<file path="src/rtl/pong_pkg.sv">
// Shared pong definitions: FSM state encoding, winner codes and screen geometry.
package pong_pkg;

  typedef enum logic [2:0] {
    ST_IDLE     = 3'd0,
    ST_SERVE    = 3'd1,
    ST_PLAY     = 3'd2,
    ST_POINT    = 3'd3,
    ST_GAMEOVER = 3'd4
  } state_e;

  localparam logic [1:0] WIN_NONE  = 2'b00;
  localparam logic [1:0] WIN_LEFT  = 2'b01;
  localparam logic [1:0] WIN_RIGHT = 2'b10;

  localparam int COLS = 16;
  localparam int ROWS = 16;
  localparam logic [3:0] COL_LEFT  = 4'd0;
  localparam logic [3:0] COL_RIGHT = 4'd15;

endpackage

</file>
<file path="src/rtl/pong_hit_detect.sv">
// Paddle hit/miss qualification for one side of the screen.
module pong_hit_detect
  import pong_pkg::*;
#(
  parameter logic [3:0] EDGE_COL = COL_LEFT,
  parameter int         PADDLE_H = 4
) (
  input  logic       active,
  input  logic [3:0] ball_x,
  input  logic [3:0] ball_y,
  input  logic [3:0] pad_top,
  output logic       hit,
  output logic       miss
);

  logic [4:0] pad_bot;
  logic       in_pad;
  logic       at_edge;

  // Paddle span uses a 5-bit bottom row so a paddle near row 15 never wraps to the top.
  always_comb begin
    pad_bot = {1'b0, pad_top} + 5'(PADDLE_H - 1);
    in_pad  = ({1'b0, ball_y} >= {1'b0, pad_top}) && ({1'b0, ball_y} <= pad_bot);
    at_edge = active && (ball_x == EDGE_COL);
    hit     = at_edge && in_pad;
    miss    = at_edge && !in_pad;
  end

endmodule

</file>
<file path="src/rtl/pong_game_ctrl.sv">
// Pong game sequencer: serve hold, paddle bounce/miss, scoring and game over.
module pong_game_ctrl
  import pong_pkg::*;
#(
  parameter int PADDLE_H    = 4,
  parameter int WIN_SCORE   = 9,
  parameter int SERVE_TICKS = 500,
  parameter int POINT_TICKS = 1000,
  parameter int SPEED_INIT  = 8,
  parameter int SPEED_MAX   = 15
) (
  input  logic       clk,
  input  logic       reset,
  input  logic       tick,
  input  logic       start,
  input  logic [3:0] ball_x,
  input  logic [3:0] ball_y,
  input  logic [3:0] pad_l,
  input  logic [3:0] pad_r,
  output logic       ball_hold,
  output logic [4:0] speed,
  output logic       bounce,
  output logic [3:0] score_l,
  output logic [3:0] score_r,
  output logic [1:0] winner,
  output logic [2:0] state
);

  localparam int CNT_W = $clog2((SERVE_TICKS > POINT_TICKS) ? SERVE_TICKS : POINT_TICKS);
  localparam logic [CNT_W-1:0] SERVE_LAST = CNT_W'(SERVE_TICKS - 1);
  localparam logic [CNT_W-1:0] POINT_LAST = CNT_W'(POINT_TICKS - 1);
  localparam logic [4:0] SPD_INIT = 5'(SPEED_INIT);
  localparam logic [4:0] SPD_MAX  = 5'(SPEED_MAX);
  localparam logic [3:0] WIN_S    = 4'(WIN_SCORE);

  state_e           state_q, state_d;
  logic [CNT_W-1:0] cnt_q, cnt_d;
  logic [4:0]       speed_q, speed_d;
  logic             serve_neg_q, serve_neg_d;
  logic             bounce_q, bounce_d;
  logic             hold_q, hold_d;
  logic [3:0]       score_l_q, score_l_d;
  logic [3:0]       score_r_q, score_r_d;
  logic [1:0]       winner_q, winner_d;
  logic             start_prev_q;

  logic       play_tick;
  logic       hit_l, miss_l, hit_r, miss_r;
  logic [4:0] mag, mag_inc;

  assign play_tick = tick && (state_q == ST_PLAY);

  // Speed is never zero, so the sign bit alone gives the direction of travel.
  pong_hit_detect #(.EDGE_COL(COL_LEFT), .PADDLE_H(PADDLE_H)) u_hit_l (
    .active (play_tick && speed_q[4]),
    .ball_x (ball_x),
    .ball_y (ball_y),
    .pad_top(pad_l),
    .hit    (hit_l),
    .miss   (miss_l)
  );

  pong_hit_detect #(.EDGE_COL(COL_RIGHT), .PADDLE_H(PADDLE_H)) u_hit_r (
    .active (play_tick && !speed_q[4]),
    .ball_x (ball_x),
    .ball_y (ball_y),
    .pad_top(pad_r),
    .hit    (hit_r),
    .miss   (miss_r)
  );

  // Next-state and next-output computation for the game sequence.
  always_comb begin
    state_d     = state_q;
    cnt_d       = cnt_q;
    speed_d     = speed_q;
    serve_neg_d = serve_neg_q;
    bounce_d    = 1'b0;
    score_l_d   = score_l_q;
    score_r_d   = score_r_q;
    winner_d    = winner_q;
    mag         = speed_q[4] ? (5'd0 - speed_q) : speed_q;
    mag_inc     = (mag >= SPD_MAX) ? SPD_MAX : (mag + 5'd1);

    unique case (state_q)
      ST_IDLE, ST_GAMEOVER: begin
        // IDLE accepts a start level; GAMEOVER needs a fresh rising edge.
        if (start && ((state_q == ST_IDLE) || !start_prev_q)) begin
          state_d     = ST_SERVE;
          cnt_d       = '0;
          score_l_d   = '0;
          score_r_d   = '0;
          winner_d    = WIN_NONE;
          serve_neg_d = 1'b0;
          speed_d     = SPD_INIT;
        end
      end
      ST_SERVE: begin
        if (tick) begin
          if (cnt_q == SERVE_LAST) begin
            state_d = ST_PLAY;
            cnt_d   = '0;
            speed_d = serve_neg_q ? (5'd0 - SPD_INIT) : SPD_INIT;
          end else begin
            cnt_d = cnt_q + 1'b1;
          end
        end
      end
      ST_PLAY: begin
        if (hit_l) begin
          bounce_d = 1'b1;
          speed_d  = mag_inc;
        end else if (miss_l) begin
          score_r_d   = (score_r_q < WIN_S) ? (score_r_q + 4'd1) : score_r_q;
          serve_neg_d = 1'b1;
          speed_d     = 5'd0 - SPD_INIT;
          state_d     = ST_POINT;
          cnt_d       = '0;
        end else if (hit_r) begin
          bounce_d = 1'b1;
          speed_d  = 5'd0 - mag_inc;
        end else if (miss_r) begin
          score_l_d   = (score_l_q < WIN_S) ? (score_l_q + 4'd1) : score_l_q;
          serve_neg_d = 1'b0;
          speed_d     = SPD_INIT;
          state_d     = ST_POINT;
          cnt_d       = '0;
        end
      end
      ST_POINT: begin
        if ((score_l_q == WIN_S) || (score_r_q == WIN_S)) begin
          state_d  = ST_GAMEOVER;
          winner_d = (score_l_q == WIN_S) ? WIN_LEFT : WIN_RIGHT;
        end else if (tick) begin
          if (cnt_q == POINT_LAST) begin
            state_d = ST_SERVE;
            cnt_d   = '0;
          end else begin
            cnt_d = cnt_q + 1'b1;
          end
        end
      end
      default: state_d = ST_IDLE;
    endcase

    hold_d = (state_d != ST_PLAY);
  end

  // State and output registers with synchronous active-low reset.
  always_ff @(posedge clk) begin
    if (!reset) begin
      state_q      <= ST_IDLE;
      cnt_q        <= '0;
      speed_q      <= SPD_INIT;
      serve_neg_q  <= 1'b0;
      bounce_q     <= 1'b0;
      hold_q       <= 1'b1;
      score_l_q    <= '0;
      score_r_q    <= '0;
      winner_q     <= WIN_NONE;
      start_prev_q <= 1'b0;
    end else begin
      state_q      <= state_d;
      cnt_q        <= cnt_d;
      speed_q      <= speed_d;
      serve_neg_q  <= serve_neg_d;
      bounce_q     <= bounce_d;
      hold_q       <= hold_d;
      score_l_q    <= score_l_d;
      score_r_q    <= score_r_d;
      winner_q     <= winner_d;
      start_prev_q <= start;
    end
  end

  assign ball_hold = hold_q;
  assign speed     = speed_q;
  assign bounce    = bounce_q;
  assign score_l   = score_l_q;
  assign score_r   = score_r_q;
  assign winner    = winner_q;
  assign state     = state_q;

endmodule

</file>
<file path="config.mk">
export PLATFORM = asap7
export DESIGN_NAME = pong_game_ctrl
export DESIGN_NICKNAME = d
export VERILOG_FILES = /design/src/rtl/pong_pkg.sv /design/src/rtl/pong_hit_detect.sv /design/src/rtl/pong_game_ctrl.sv
export SDC_FILE = /design/constraint.sdc
export NUM_CORES = 1
export LEC_CHECK = 0
export BUFFER_PORTS_ARGS = -buffer_cell BUFx2_ASAP7_75t_R
export CORE_ASPECT_RATIO = 1.75
export CORE_MARGIN = 1
export CORE_UTILIZATION = 54
export CORNER = TC
export CTS_CLUSTER_DIAMETER = 10
export CTS_CLUSTER_SIZE = 40
export DETAILED_ROUTE_END_ITERATION = 8
export HOLD_SLACK_MARGIN = 8.0
export PLACE_DENSITY = 0.86
export SYNTH_ARGS = -nofsm -noshare
export SYNTH_HDL_FRONTEND = slang
export SYNTH_SLANG_ARGS = --single-unit
export TNS_END_PERCENT = 50
</file>
<file path="constraint.sdc">
# times in ps, capacitances in fF
create_clock -name clk -period 370 [get_ports clk]
set_clock_uncertainty 10 [all_clocks]
set_input_delay 18.5 -clock clk [delete_from_list [all_inputs] [get_ports clk]]
set_output_delay 18.5 -clock clk [all_outputs]
set_load 3 [all_outputs]
</file>
==> impl_metrics.env, run 1 <==
export IMPL_ys_warnings_count=1
export IMPL_seqCellArea_sq_um=9.33
export IMPL_syn_nets=279
export IMPL_hold_viol=0
export IMPL_worst_pin_slew_ps=83.2
export IMPL_hold_depth=4
export IMPL_detail_route_first_pass_iterations=4
export IMPL_drtIter0Drc=40
export IMPL_avgSynthCellArea_sq_um=0.119
export IMPL_num_rows=36
export IMPL_globalplace_congestion=0.526
export IMPL_finalWirelength_um=591
export IMPL_syn_area_sq_um=30.8
export IMPL_htreeDepth=2
export IMPL_internal_power_mw=0.162
export IMPL_synth_comb_area_leader="simple AND/OR/NAND/NOR gates"
export IMPL_layout_min_cycle_time_ps=340
export IMPL_path_clk_slew_ps=33
export IMPL_start_kind="register"
export IMPL_hold_path_class="in -> reg"
export IMPL_slew_violations=0
export IMPL_p_per_area_mw_per_mm2=5920
export IMPL_r2r_start="state[0]"
export IMPL_ys_flop_type="DFFHQNx1"
export IMPL_layout_common_cells="BUFx2, INVx1, DFFHQNx1"
export IMPL_ant_nets=0
export IMPL_power_share_combinational_pct=16.9
export IMPL_m2_length_um=173
export IMPL_wire_per_inst_um=1.55
export IMPL_fillCellCount=304
export IMPL_cts_sinks=32
export IMPL_seqPwrFrac_pct=48.4
export IMPL_final_common_cell="BUFx2"
export IMPL_status="complete, no violations"
export IMPL_finalWorstSetupSlack_ps=30.3
export IMPL_tns_ps=0
export IMPL_r2r_cells=8
export IMPL_cts_tree="done"
export IMPL_die_x_um=7.71
export IMPL_rsz0062_at_grt="false"
export IMPL_crit_path_top_delay_cell="DFFHQNx1"
export IMPL_dr_wl_m4_um=40
export IMPL_synth_adder_area_share_pct=0
export IMPL_die_height_um=12.0
export IMPL_vias=2398
export IMPL_synth_area_leader_cell="DFFHQNx1"
export IMPL_whs_endpoint="state[1]"
export IMPL_grt_total_usage_pct=8.14
export IMPL_m3_length_um=359
export IMPL_clock_latency_ps=53
export IMPL_area_delta_synth_final_pct=19.5
export IMPL_gr_total_overflow=0
export IMPL_setup_viol=0
export IMPL_fp_coreArea_sq_um=55.1
export IMPL_hpwl_um=481
export IMPL_arrival_ps=385
export IMPL_cts_root_buf="BUFx2"
export IMPL_fin_cells=382
export IMPL_swShare_pct=25.7
export IMPL_yosysUniqueCellTypes=39
export IMPL_cts_setup_buffers=0
export IMPL_grt_max_degree=23
export IMPL_synth_simple_area_share_pct=30.3
export IMPL_fin_worst_hold_slack_ps=15.4
export IMPL_path_class="reg -> reg"
export IMPL_synth_seq_area_share_pct=30.3
export IMPL_io_pins=40
export IMPL_syn_inst=259
export IMPL_power_leakage_nw=34.5
export IMPL_cts_buffer_depth=2
export IMPL_pwr_share_clk_pct=34.7
export IMPL_cp_cell_sequence="INVx2, OR3x1, OR4x1, AO21x1, OA21x2, XNOR2x1, AO32x1, AND2x2"
export IMPL_numPortBuffers=39
export IMPL_synth_xor_area_share_pct=4.26
export IMPL_place_inst=369
export IMPL_preCtsSetupSlack_ps=32.9
export IMPL_cts_buffers=5
export IMPL_fp_dieArea_sq_um=92.4
export IMPL_initial_core_util_pct=55.9
export IMPL_yosysTopAreaCellShare_pct=30.3
export IMPL_ys_async_sr_fraction_pct=0
export IMPL_multi_input_area_sq_um=18.7
export IMPL_synth_area_leaders="DFFHQNx1, INVx1, AND2x2"
export IMPL_rrSetupSlack_ps=30
export IMPL_max_stage_delay_ps=75
export IMPL_peakVddDrop_mv=4.04
export IMPL_maxCapViolations=0
export IMPL_fmaxAchievable_mhz=2940
export IMPL_cp_end_kind="register"
export IMPL_hp_start="tick"
export IMPL_drive_above_1_share_pct=40.6
export IMPL_synth_compound_area_share_pct=26.2
export IMPL_required_ps=416
export IMPL_drc_errors=0
export IMPL_grt_pass1_wl_mm=1.00
export IMPL_p_sw_mw=0.0559
export IMPL_slew_headroom_pct=74.0
export IMPL_n_antenna_cell=0
export IMPL_nets=329
export IMPL_vias_per_cell=6.28
export IMPL_ys_seq_elements=32
export IMPL_r2r_end="speed[2]"
export IMPL_path_max_fanout=7
export IMPL_finalCritPeriodShare_pct=91.8
export IMPL_first_global_vias=2445
cells by family after synthesis:
logic type,count (synthesis)
AO/OA/AOI/OAI,69
XOR/XNOR,8
buffers and inverters,53
flip-flops,32
AND/OR/NAND/NOR,97
cell usage after synthesis, types with 3 or more instances:
| library cell | n |
|---|---|
| AND5x1 | 3 |
| OA211x2 | 9 |
| AND2x2 | 21 |
| OAI21x1 | 12 |
| NOR2x1 | 7 |
| OR2x2 | 5 |
| DFFHQNx1 | 32 |
| INVx1 | 44 |
| BUFx2 | 3 |
| OR4x1 | 6 |
| AO32x1 | 9 |
| AND4x1 | 6 |
| NAND3x1 | 3 |
| AO21x1 | 12 |
| OA21x2 | 15 |
| AND3x1 | 17 |
| OR3x1 | 11 |
| NAND2x1 | 10 |
| XNOR2x2 | 6 |
through the flow:
step	total power [mW]	cell area [sq um]	util (%)
detailed placement	0.146	35.5	64.5
CTS	0.218	36.8	66.8
finish	0.218	36.8	66.8
global placement	0.145	35.5	64.5
global route	0.223	36.8	66.8
floorplan	0.137	30.8	-
critical path, delay by kind of cell, from the launching register on:
kind	cells	cell delay, ps
flip-flops	1	75
AND/OR/NAND/NOR	3	114
XOR/XNOR	1	19
buffers and inverters	1	24
AO/OA/AOI/OAI	3	99
metal layers:
layer,share of wire [%],global-route usage [%]
M2,29,12.8
M3,61,19.7
M4,6.8,3.20
M5,3.0,3.09
M6,0,0
M7,0,0
power groups by stage:
stage	Combinational [mW]	Clock (mW)	Sequential, mW
after floorplan	0.0276	0	0.110
after global placement	0.0353	0	0.110
after detailed placement	0.0357	0	0.110
after CTS	0.0367	0.0761	0.105
after global routing	0.0386	0.0790	0.105
final	0.0368	0.0757	0.105
registers in the layout, summed over array words and instances (netlist names):
signal	count
cnt_q	10
speed	5
score_l	4
score_r	4
state	3
winner	2
ball_hold	1
bounce	1
serve_neg_q	1
start_prev_q	1
worst max path at each step:
stage	endpoint	start	slack, ps
2_1_floorplan	cnt_q[4]	state[1]	33
3_3_place_gp	speed[1]	state[0]	36
3_5_place_dp	speed[1]	state[0]	33
4_1_cts	speed[2]	state[0]	32
5_1_grt	speed[2]	state[0]	20
6_report	speed[2]	state[0]	30
cell type report:
type | count | area share, %
Tap cell | 72 | 5.71
Inverter | 47 | 5.78
Timing Repair Buffer | 49 | 9.90
Clock buffer | 8 | 2.42
Multi-Input combinational cell | 174 | 50.8
Sequential cell | 32 | 25.4
what timing repair did:
action / in CTS / in global routing
resized for setup: 0 / 0
hold endpoints to repair: 14 / 0
hold buffers: 5 / 0
Power figures use the tool's default switching activity.
==> run 2: changes to the inputs <==
CORE_ASPECT_RATIO = 1.5   (was 1.75)
PLACE_DENSITY = 0.84   (was 0.86)
==> impl_metrics.env, run 2 (synthesized netlist as in run 1, its figures left out) <==
export IMPL_status="complete, no violations"
export IMPL_hpwl_um=477
export IMPL_detail_route_first_pass_iterations=2
export IMPL_grt_m4_usage_pct=2.56
export IMPL_largest_register="cnt_q"
export IMPL_fp_dieArea_sq_um=91.8
export IMPL_r2r_cells=8
export IMPL_slew_headroom_pct=74.2
export IMPL_slew_violations=0
export IMPL_cp_endpoint="cnt_q[6]"
export IMPL_rrSetupSlack_ps=18
export IMPL_setup_viol=0
export IMPL_cp_end_kind="register"
export IMPL_gr_total_overflow=0
export IMPL_layout_min_cycle_time_ps=352
export IMPL_p_per_area_mw_per_mm2=5600
export IMPL_preCtsSetupSlack_ps=25.6
export IMPL_tns_ps=0
export IMPL_rsz0062_at_grt="false"
export IMPL_die_height_um=11.2
export IMPL_layout_common_cells="BUFx2, INVx1, DFFHQNx1"
export IMPL_grtUsagem2_pct=13.6
export IMPL_path_max_fanout=8
export IMPL_io_pins=40
export IMPL_drc_errors=0
export IMPL_power_leakage_nw=33.5
export IMPL_crit_start="state[1]"
export IMPL_fin_util_pct=66.3
export IMPL_busiest_layer="M3"
export IMPL_maxCapViolations=0
export IMPL_grt_max_degree=23
export IMPL_htreeDepth=2
export IMPL_n_antenna_cell=0
export IMPL_die_x_um=8.17
export IMPL_cts_sinks=32
export IMPL_initial_core_util_pct=56.6
export IMPL_fillCellCount=321
export IMPL_finalCritPeriodShare_pct=95.2
export IMPL_required_ps=405
export IMPL_vias_per_cell=6.46
export IMPL_fp_coreArea_sq_um=54.4
export IMPL_cts_resized=0
export IMPL_numPortBuffers=39
export IMPL_nets=325
export IMPL_cts_buffer_depth=2
export IMPL_globalplace_congestion=0.525
export IMPL_finalWirelength_um=576
export IMPL_hold_viol=0
export IMPL_start_kind="register"
export IMPL_path_clk_slew_ps=30
export IMPL_wire_per_inst_um=1.55
export IMPL_peakVddDrop_mv=2.04
export IMPL_drive_above_1_share_pct=39.7
export IMPL_worst_pin_slew_ps=82.6
export IMPL_drtIter0Drc=17
export IMPL_ant_nets=0
export IMPL_first_global_vias=2353
export IMPL_fmaxAchievable_mhz=2840
export IMPL_use_m3_pct=19.9
export IMPL_clock_latency_ps=51
export IMPL_finalWorstSetupSlack_ps=17.8
export IMPL_vias=2396
export IMPL_hold_path_class="in -> reg"
export IMPL_cts_buffers=5
export IMPL_num_rows=33
export IMPL_grt_total_usage_pct=8.17
export IMPL_final_common_cell="BUFx2"
export IMPL_cts_setup_buffers=0
export IMPL_area_delta_synth_final_pct=17.1
export IMPL_largest_reg_flops=10
export IMPL_cts_root_buf="BUFx2"
export IMPL_cts_tree="done"
export IMPL_grt_pass1_wl_um=962
export IMPL_arrival_ps=387
export IMPL_r2r_start="state[1]"
export IMPL_r2r_end="cnt_q[6]"
export IMPL_path_class="reg -> reg"
## run 2: changes by cell type in the layout (fill, tap and decap cells not counted), sizes merged
cell / before / now
BUF: 57 / 52
## run 2: cell type report
class                      instances  area, sq um  area share (%)
inverter                          47         2.13            5.90
sequential                        32         9.33            25.9
tap                               66         1.92            5.34
timing repair buffer              45         3.32            9.22
clock buffer                       7        0.642            1.78
multi-input combinational        174         18.7            51.9
## run 2: layer usage
layer	vias up	routed length (um)
M1	997	-
M2	1265	184
M3	106	331
M4	28	37
M5	0	23
M6	0	0
M7	-	0
## run 2: critical path, cell delays in order (launching register included)
cell and delay, ps:
DFFHQNx1 78, INVx3 18, AND3x2 44, AND3x4 34, AND3x2 31, AO211x2 38
NAND2x2 15, OA21x2 34, OA211x2 41
## run 2: report_power, final
group	internal, mW	switching [mW]
sequential	0.103	0.00198
combinational	0.0171	0.0192
clock	0.0277	0.0326
total	0.148	0.0538
## run 2: worst min path at each step
stage          slack [ps]  depth (start not counted)            to   from
2_1_floorplan          13                          1      state[1]  reset
3_3_place_gp           37                          2  start_prev_q  start
3_5_place_dp           37                          2  start_prev_q  start
4_1_cts                10                          3      speed[3]  reset
5_1_grt                10                          4  start_prev_q  start
6_report               12                          3      speed[3]  reset
## run 2: stage by stage
step	area (sq um)	power (mW)	instances	hold slack [ps]
floorplan	30.8	0.137	259	12.8
CTS	36.1	0.203	371	10.4
global placement	35.2	0.145	361	36.9
detailed placement	35.2	0.146	361	37.1
global route	36.1	0.208	371	9.54
finish	36.1	0.202	371	11.7
## run 2: repair_timing
item | 4_1_cts | 5_1_grt
setup endpoints to repair | 0 | 0
hold buffers | 3 | 0
hold endpoints to repair | 12 | 0
==> run 3: changes to the inputs <==
PLACE_DENSITY = 0.83   (was 0.84)
REMOVE_ABC_BUFFERS = 1   (was unset)
SKIP_LAST_GASP = 1   (was unset)
SYNTH_HIERARCHICAL = 1   (was unset)
SYNTH_MINIMUM_KEEP_SIZE = 0   (was unset)
==> impl_metrics.env, run 3 <==
export IMPL_status="complete, but fails checks"
export IMPL_violations="setup timing"
export IMPL_path_max_fanout=5
export IMPL_clock_latency_ps=53
export IMPL_largest_register="cnt_q"
export IMPL_globalplace_congestion=0.536
export IMPL_fp_coreArea_sq_um=64.6
export IMPL_rrSetupSlack_ps=-52
export IMPL_ant_nets=0
export IMPL_cts_buffer_depth=2
export IMPL_maxCapViolations=0
export IMPL_grt_total_usage_pct=8.38
export IMPL_setup_viol=27
export IMPL_hpwl_um=576
export IMPL_peakVddDrop_mv=1.49
export IMPL_grt_pass1_wl_mm=1.17
export IMPL_report_power_total_mw=0.205
export IMPL_crit_start="state[1]"
export IMPL_area_delta_synth_final_pct=18.6
export IMPL_gr_total_overflow=0
export IMPL_power_leakage_nw=42.2
export IMPL_cp_endpoint="cnt_q[7]"
export IMPL_nets=382
export IMPL_ys_async_sr_fraction_pct=0
export IMPL_numPortBuffers=39
export IMPL_n_antenna_cell=0
export IMPL_largest_reg_flops=10
export IMPL_seqCellArea_sq_um=9.33
export IMPL_fin_worst_hold_slack_ps=11.6
export IMPL_synth_seq_area_share_pct=25.8
export IMPL_hold_path_class="in -> reg"
export IMPL_post_synth_top_count_cell="INVx1"
export IMPL_path_class="reg -> reg"
export IMPL_finalWirelength_um=707
export IMPL_layout_min_cycle_time_ps=422
export IMPL_fp_dieArea_sq_um=104
export IMPL_wire_per_inst_um=1.63
export IMPL_fmaxAchievable_mhz=2370
export IMPL_yosysTopAreaCellShare_pct=25.8
export IMPL_multi_input_area_sq_um=23.3
export IMPL_hold_viol=0
export IMPL_finalWorstSetupSlack_ps=-51.8
export IMPL_cp_end_kind="register"
export IMPL_r2r_end="cnt_q[7]"
export IMPL_vias_per_cell=6.65
export IMPL_die_x_um=8.68
export IMPL_drive_above_1_share_pct=43.3
export IMPL_slew_headroom_pct=74.4
export IMPL_ys_flop_type="DFFHQNx1"
export IMPL_cts_tree="done"
export IMPL_avgSynthCellArea_sq_um=0.120
export IMPL_cts_buffers=5
export IMPL_p_per_area_mw_per_mm2=4790
export IMPL_synth_area_leader_cell="DFFHQNx1"
export IMPL_rsz0062_at_grt="true"
export IMPL_syn_area_sq_um=36.1
export IMPL_cts_sinks=32
export IMPL_start_kind="register"
export IMPL_r2r_cells=13
export IMPL_initial_core_util_pct=56.0
export IMPL_yosysUniqueCellTypes=45
export IMPL_slew_violations=0
export IMPL_placed_area_sq_um=41.6
export IMPL_synth_area_leaders="DFFHQNx1, AND3x1, OA211x2"
export IMPL_final_area_sq_um=42.9
export IMPL_drc_errors=0
export IMPL_layout_common_cells="BUFx2, INVx1, DFFHQNx1"
export IMPL_finalCritPeriodShare_pct=114
export IMPL_grt_max_degree=25
export IMPL_num_rows=36
export IMPL_ys_seq_elements=32
export IMPL_fin_util_pct=66.4
export IMPL_path_clk_slew_ps=33
export IMPL_arrival_ps=452
export IMPL_syn_inst=300
export IMPL_drtIter0Drc=81
export IMPL_vias=2891
export IMPL_r2r_start="state[1]"
export IMPL_detail_route_first_pass_iterations=4
export IMPL_first_global_vias=2759
export IMPL_io_pins=40
export IMPL_worst_pin_slew_ps=82.1
export IMPL_htreeDepth=2
export IMPL_fillCellCount=350
export IMPL_die_height_um=12.0
export IMPL_hold_depth=4
export IMPL_required_ps=400
export IMPL_ys_warnings_count=34
export IMPL_final_common_cell="BUFx2"
export IMPL_cts_root_buf="BUFx2"
export IMPL_synth_commonest_cells="INVx1, DFFHQNx1, AND3x1, OA211x2, OA21x2"
## run 3: changes by cell type in the layout (fill, tap and decap cells not counted), moves of 5 or more
cell | previous run | this run
BUFx3 | 3 | 24
OA211x2 | 9 | 17
AND2x2 | 21 | 14
AND3x1 | 17 | 23
AOI21x1 | 1 | 7
AO32x1 | 9 | 4
## run 3: metal layers
metal	GRT usage (%)	wire length, um
M6	0	0
M3	19.3	402
M7	0	0
M4	2.26	41
M5	3.09	23
M2	15.7	240
## run 3: timing repair
action	in CTS	in global routing
pin swaps	6	0
setup endpoints to repair	27	27
resized for setup	2	0
endpoints found under the hold margin	9	0
hold buffers	4	0
setup buffers	1	1
## run 3: how the worst min path moves through the flow
stage	startpoint	to	slack, ps
detailed placement	start	start_prev_q	47
CTS	start	winner[0]	10
global placement	start	start_prev_q	47
floorplan	reset	score_r[3]	10
global route	start	winner[0]	10
finish	start	winner[0]	12
## run 3: cell families (layout without fill, tap and decap cells)
kind of cell	after synthesis	in the layout	share of synthesized area [%]
AO/OA/AOI/OAI	92	92	31.7
XOR/XNOR	5	5	2.26
buffers and inverters	58	121	9.73
flip-flops	32	32	25.8
AND/OR/NAND/NOR	113	113	30.5
## run 3: per-stage QoR
step	setup WS (ps)	std cells	setup TNS, ps
after global routing	-62.4	435	-1411
after floorplan	-130	287	-2754
after global placement	-46.3	421	-1025
after detailed placement	-53.2	421	-1171
final	-51.8	435	-1112
after CTS	-46.1	434	-988
## run 3: layout make-up
| class | count | share of cell area (%) |
|---|---|---|
| Clock inverter | 1 | 0.170 |
| Clock buffer | 7 | 1.40 |
| Multi-Input combinational cell | 210 | 54.5 |
| Sequential cell | 32 | 21.8 |
| Tap cell | 72 | 4.90 |
| Inverter | 45 | 4.73 |
| Timing Repair Buffer | 68 | 12.6 |
## run 3: worst max-delay path, stage by stage (launching register included)
cell      delay (ps)
DFFHQNx1          63
INVx2             13
AND3x1            29
AND3x1            27
INVx1              9
OR5x1             51
OR4x1             40
OA21x2            22
NAND2x2           15
AO211x2           28
AO221x1           33
BUFx3             23
AND3x1            25
AO221x1           21
## run 3: power breakdown
group	internal (mW)	total (mW)	switching [mW]
registers	0.103	0.104	0.00116
clock network	0.0246	0.0618	0.0371
logic	0.0180	0.0396	0.0216
total	0.146	0.205	0.0599
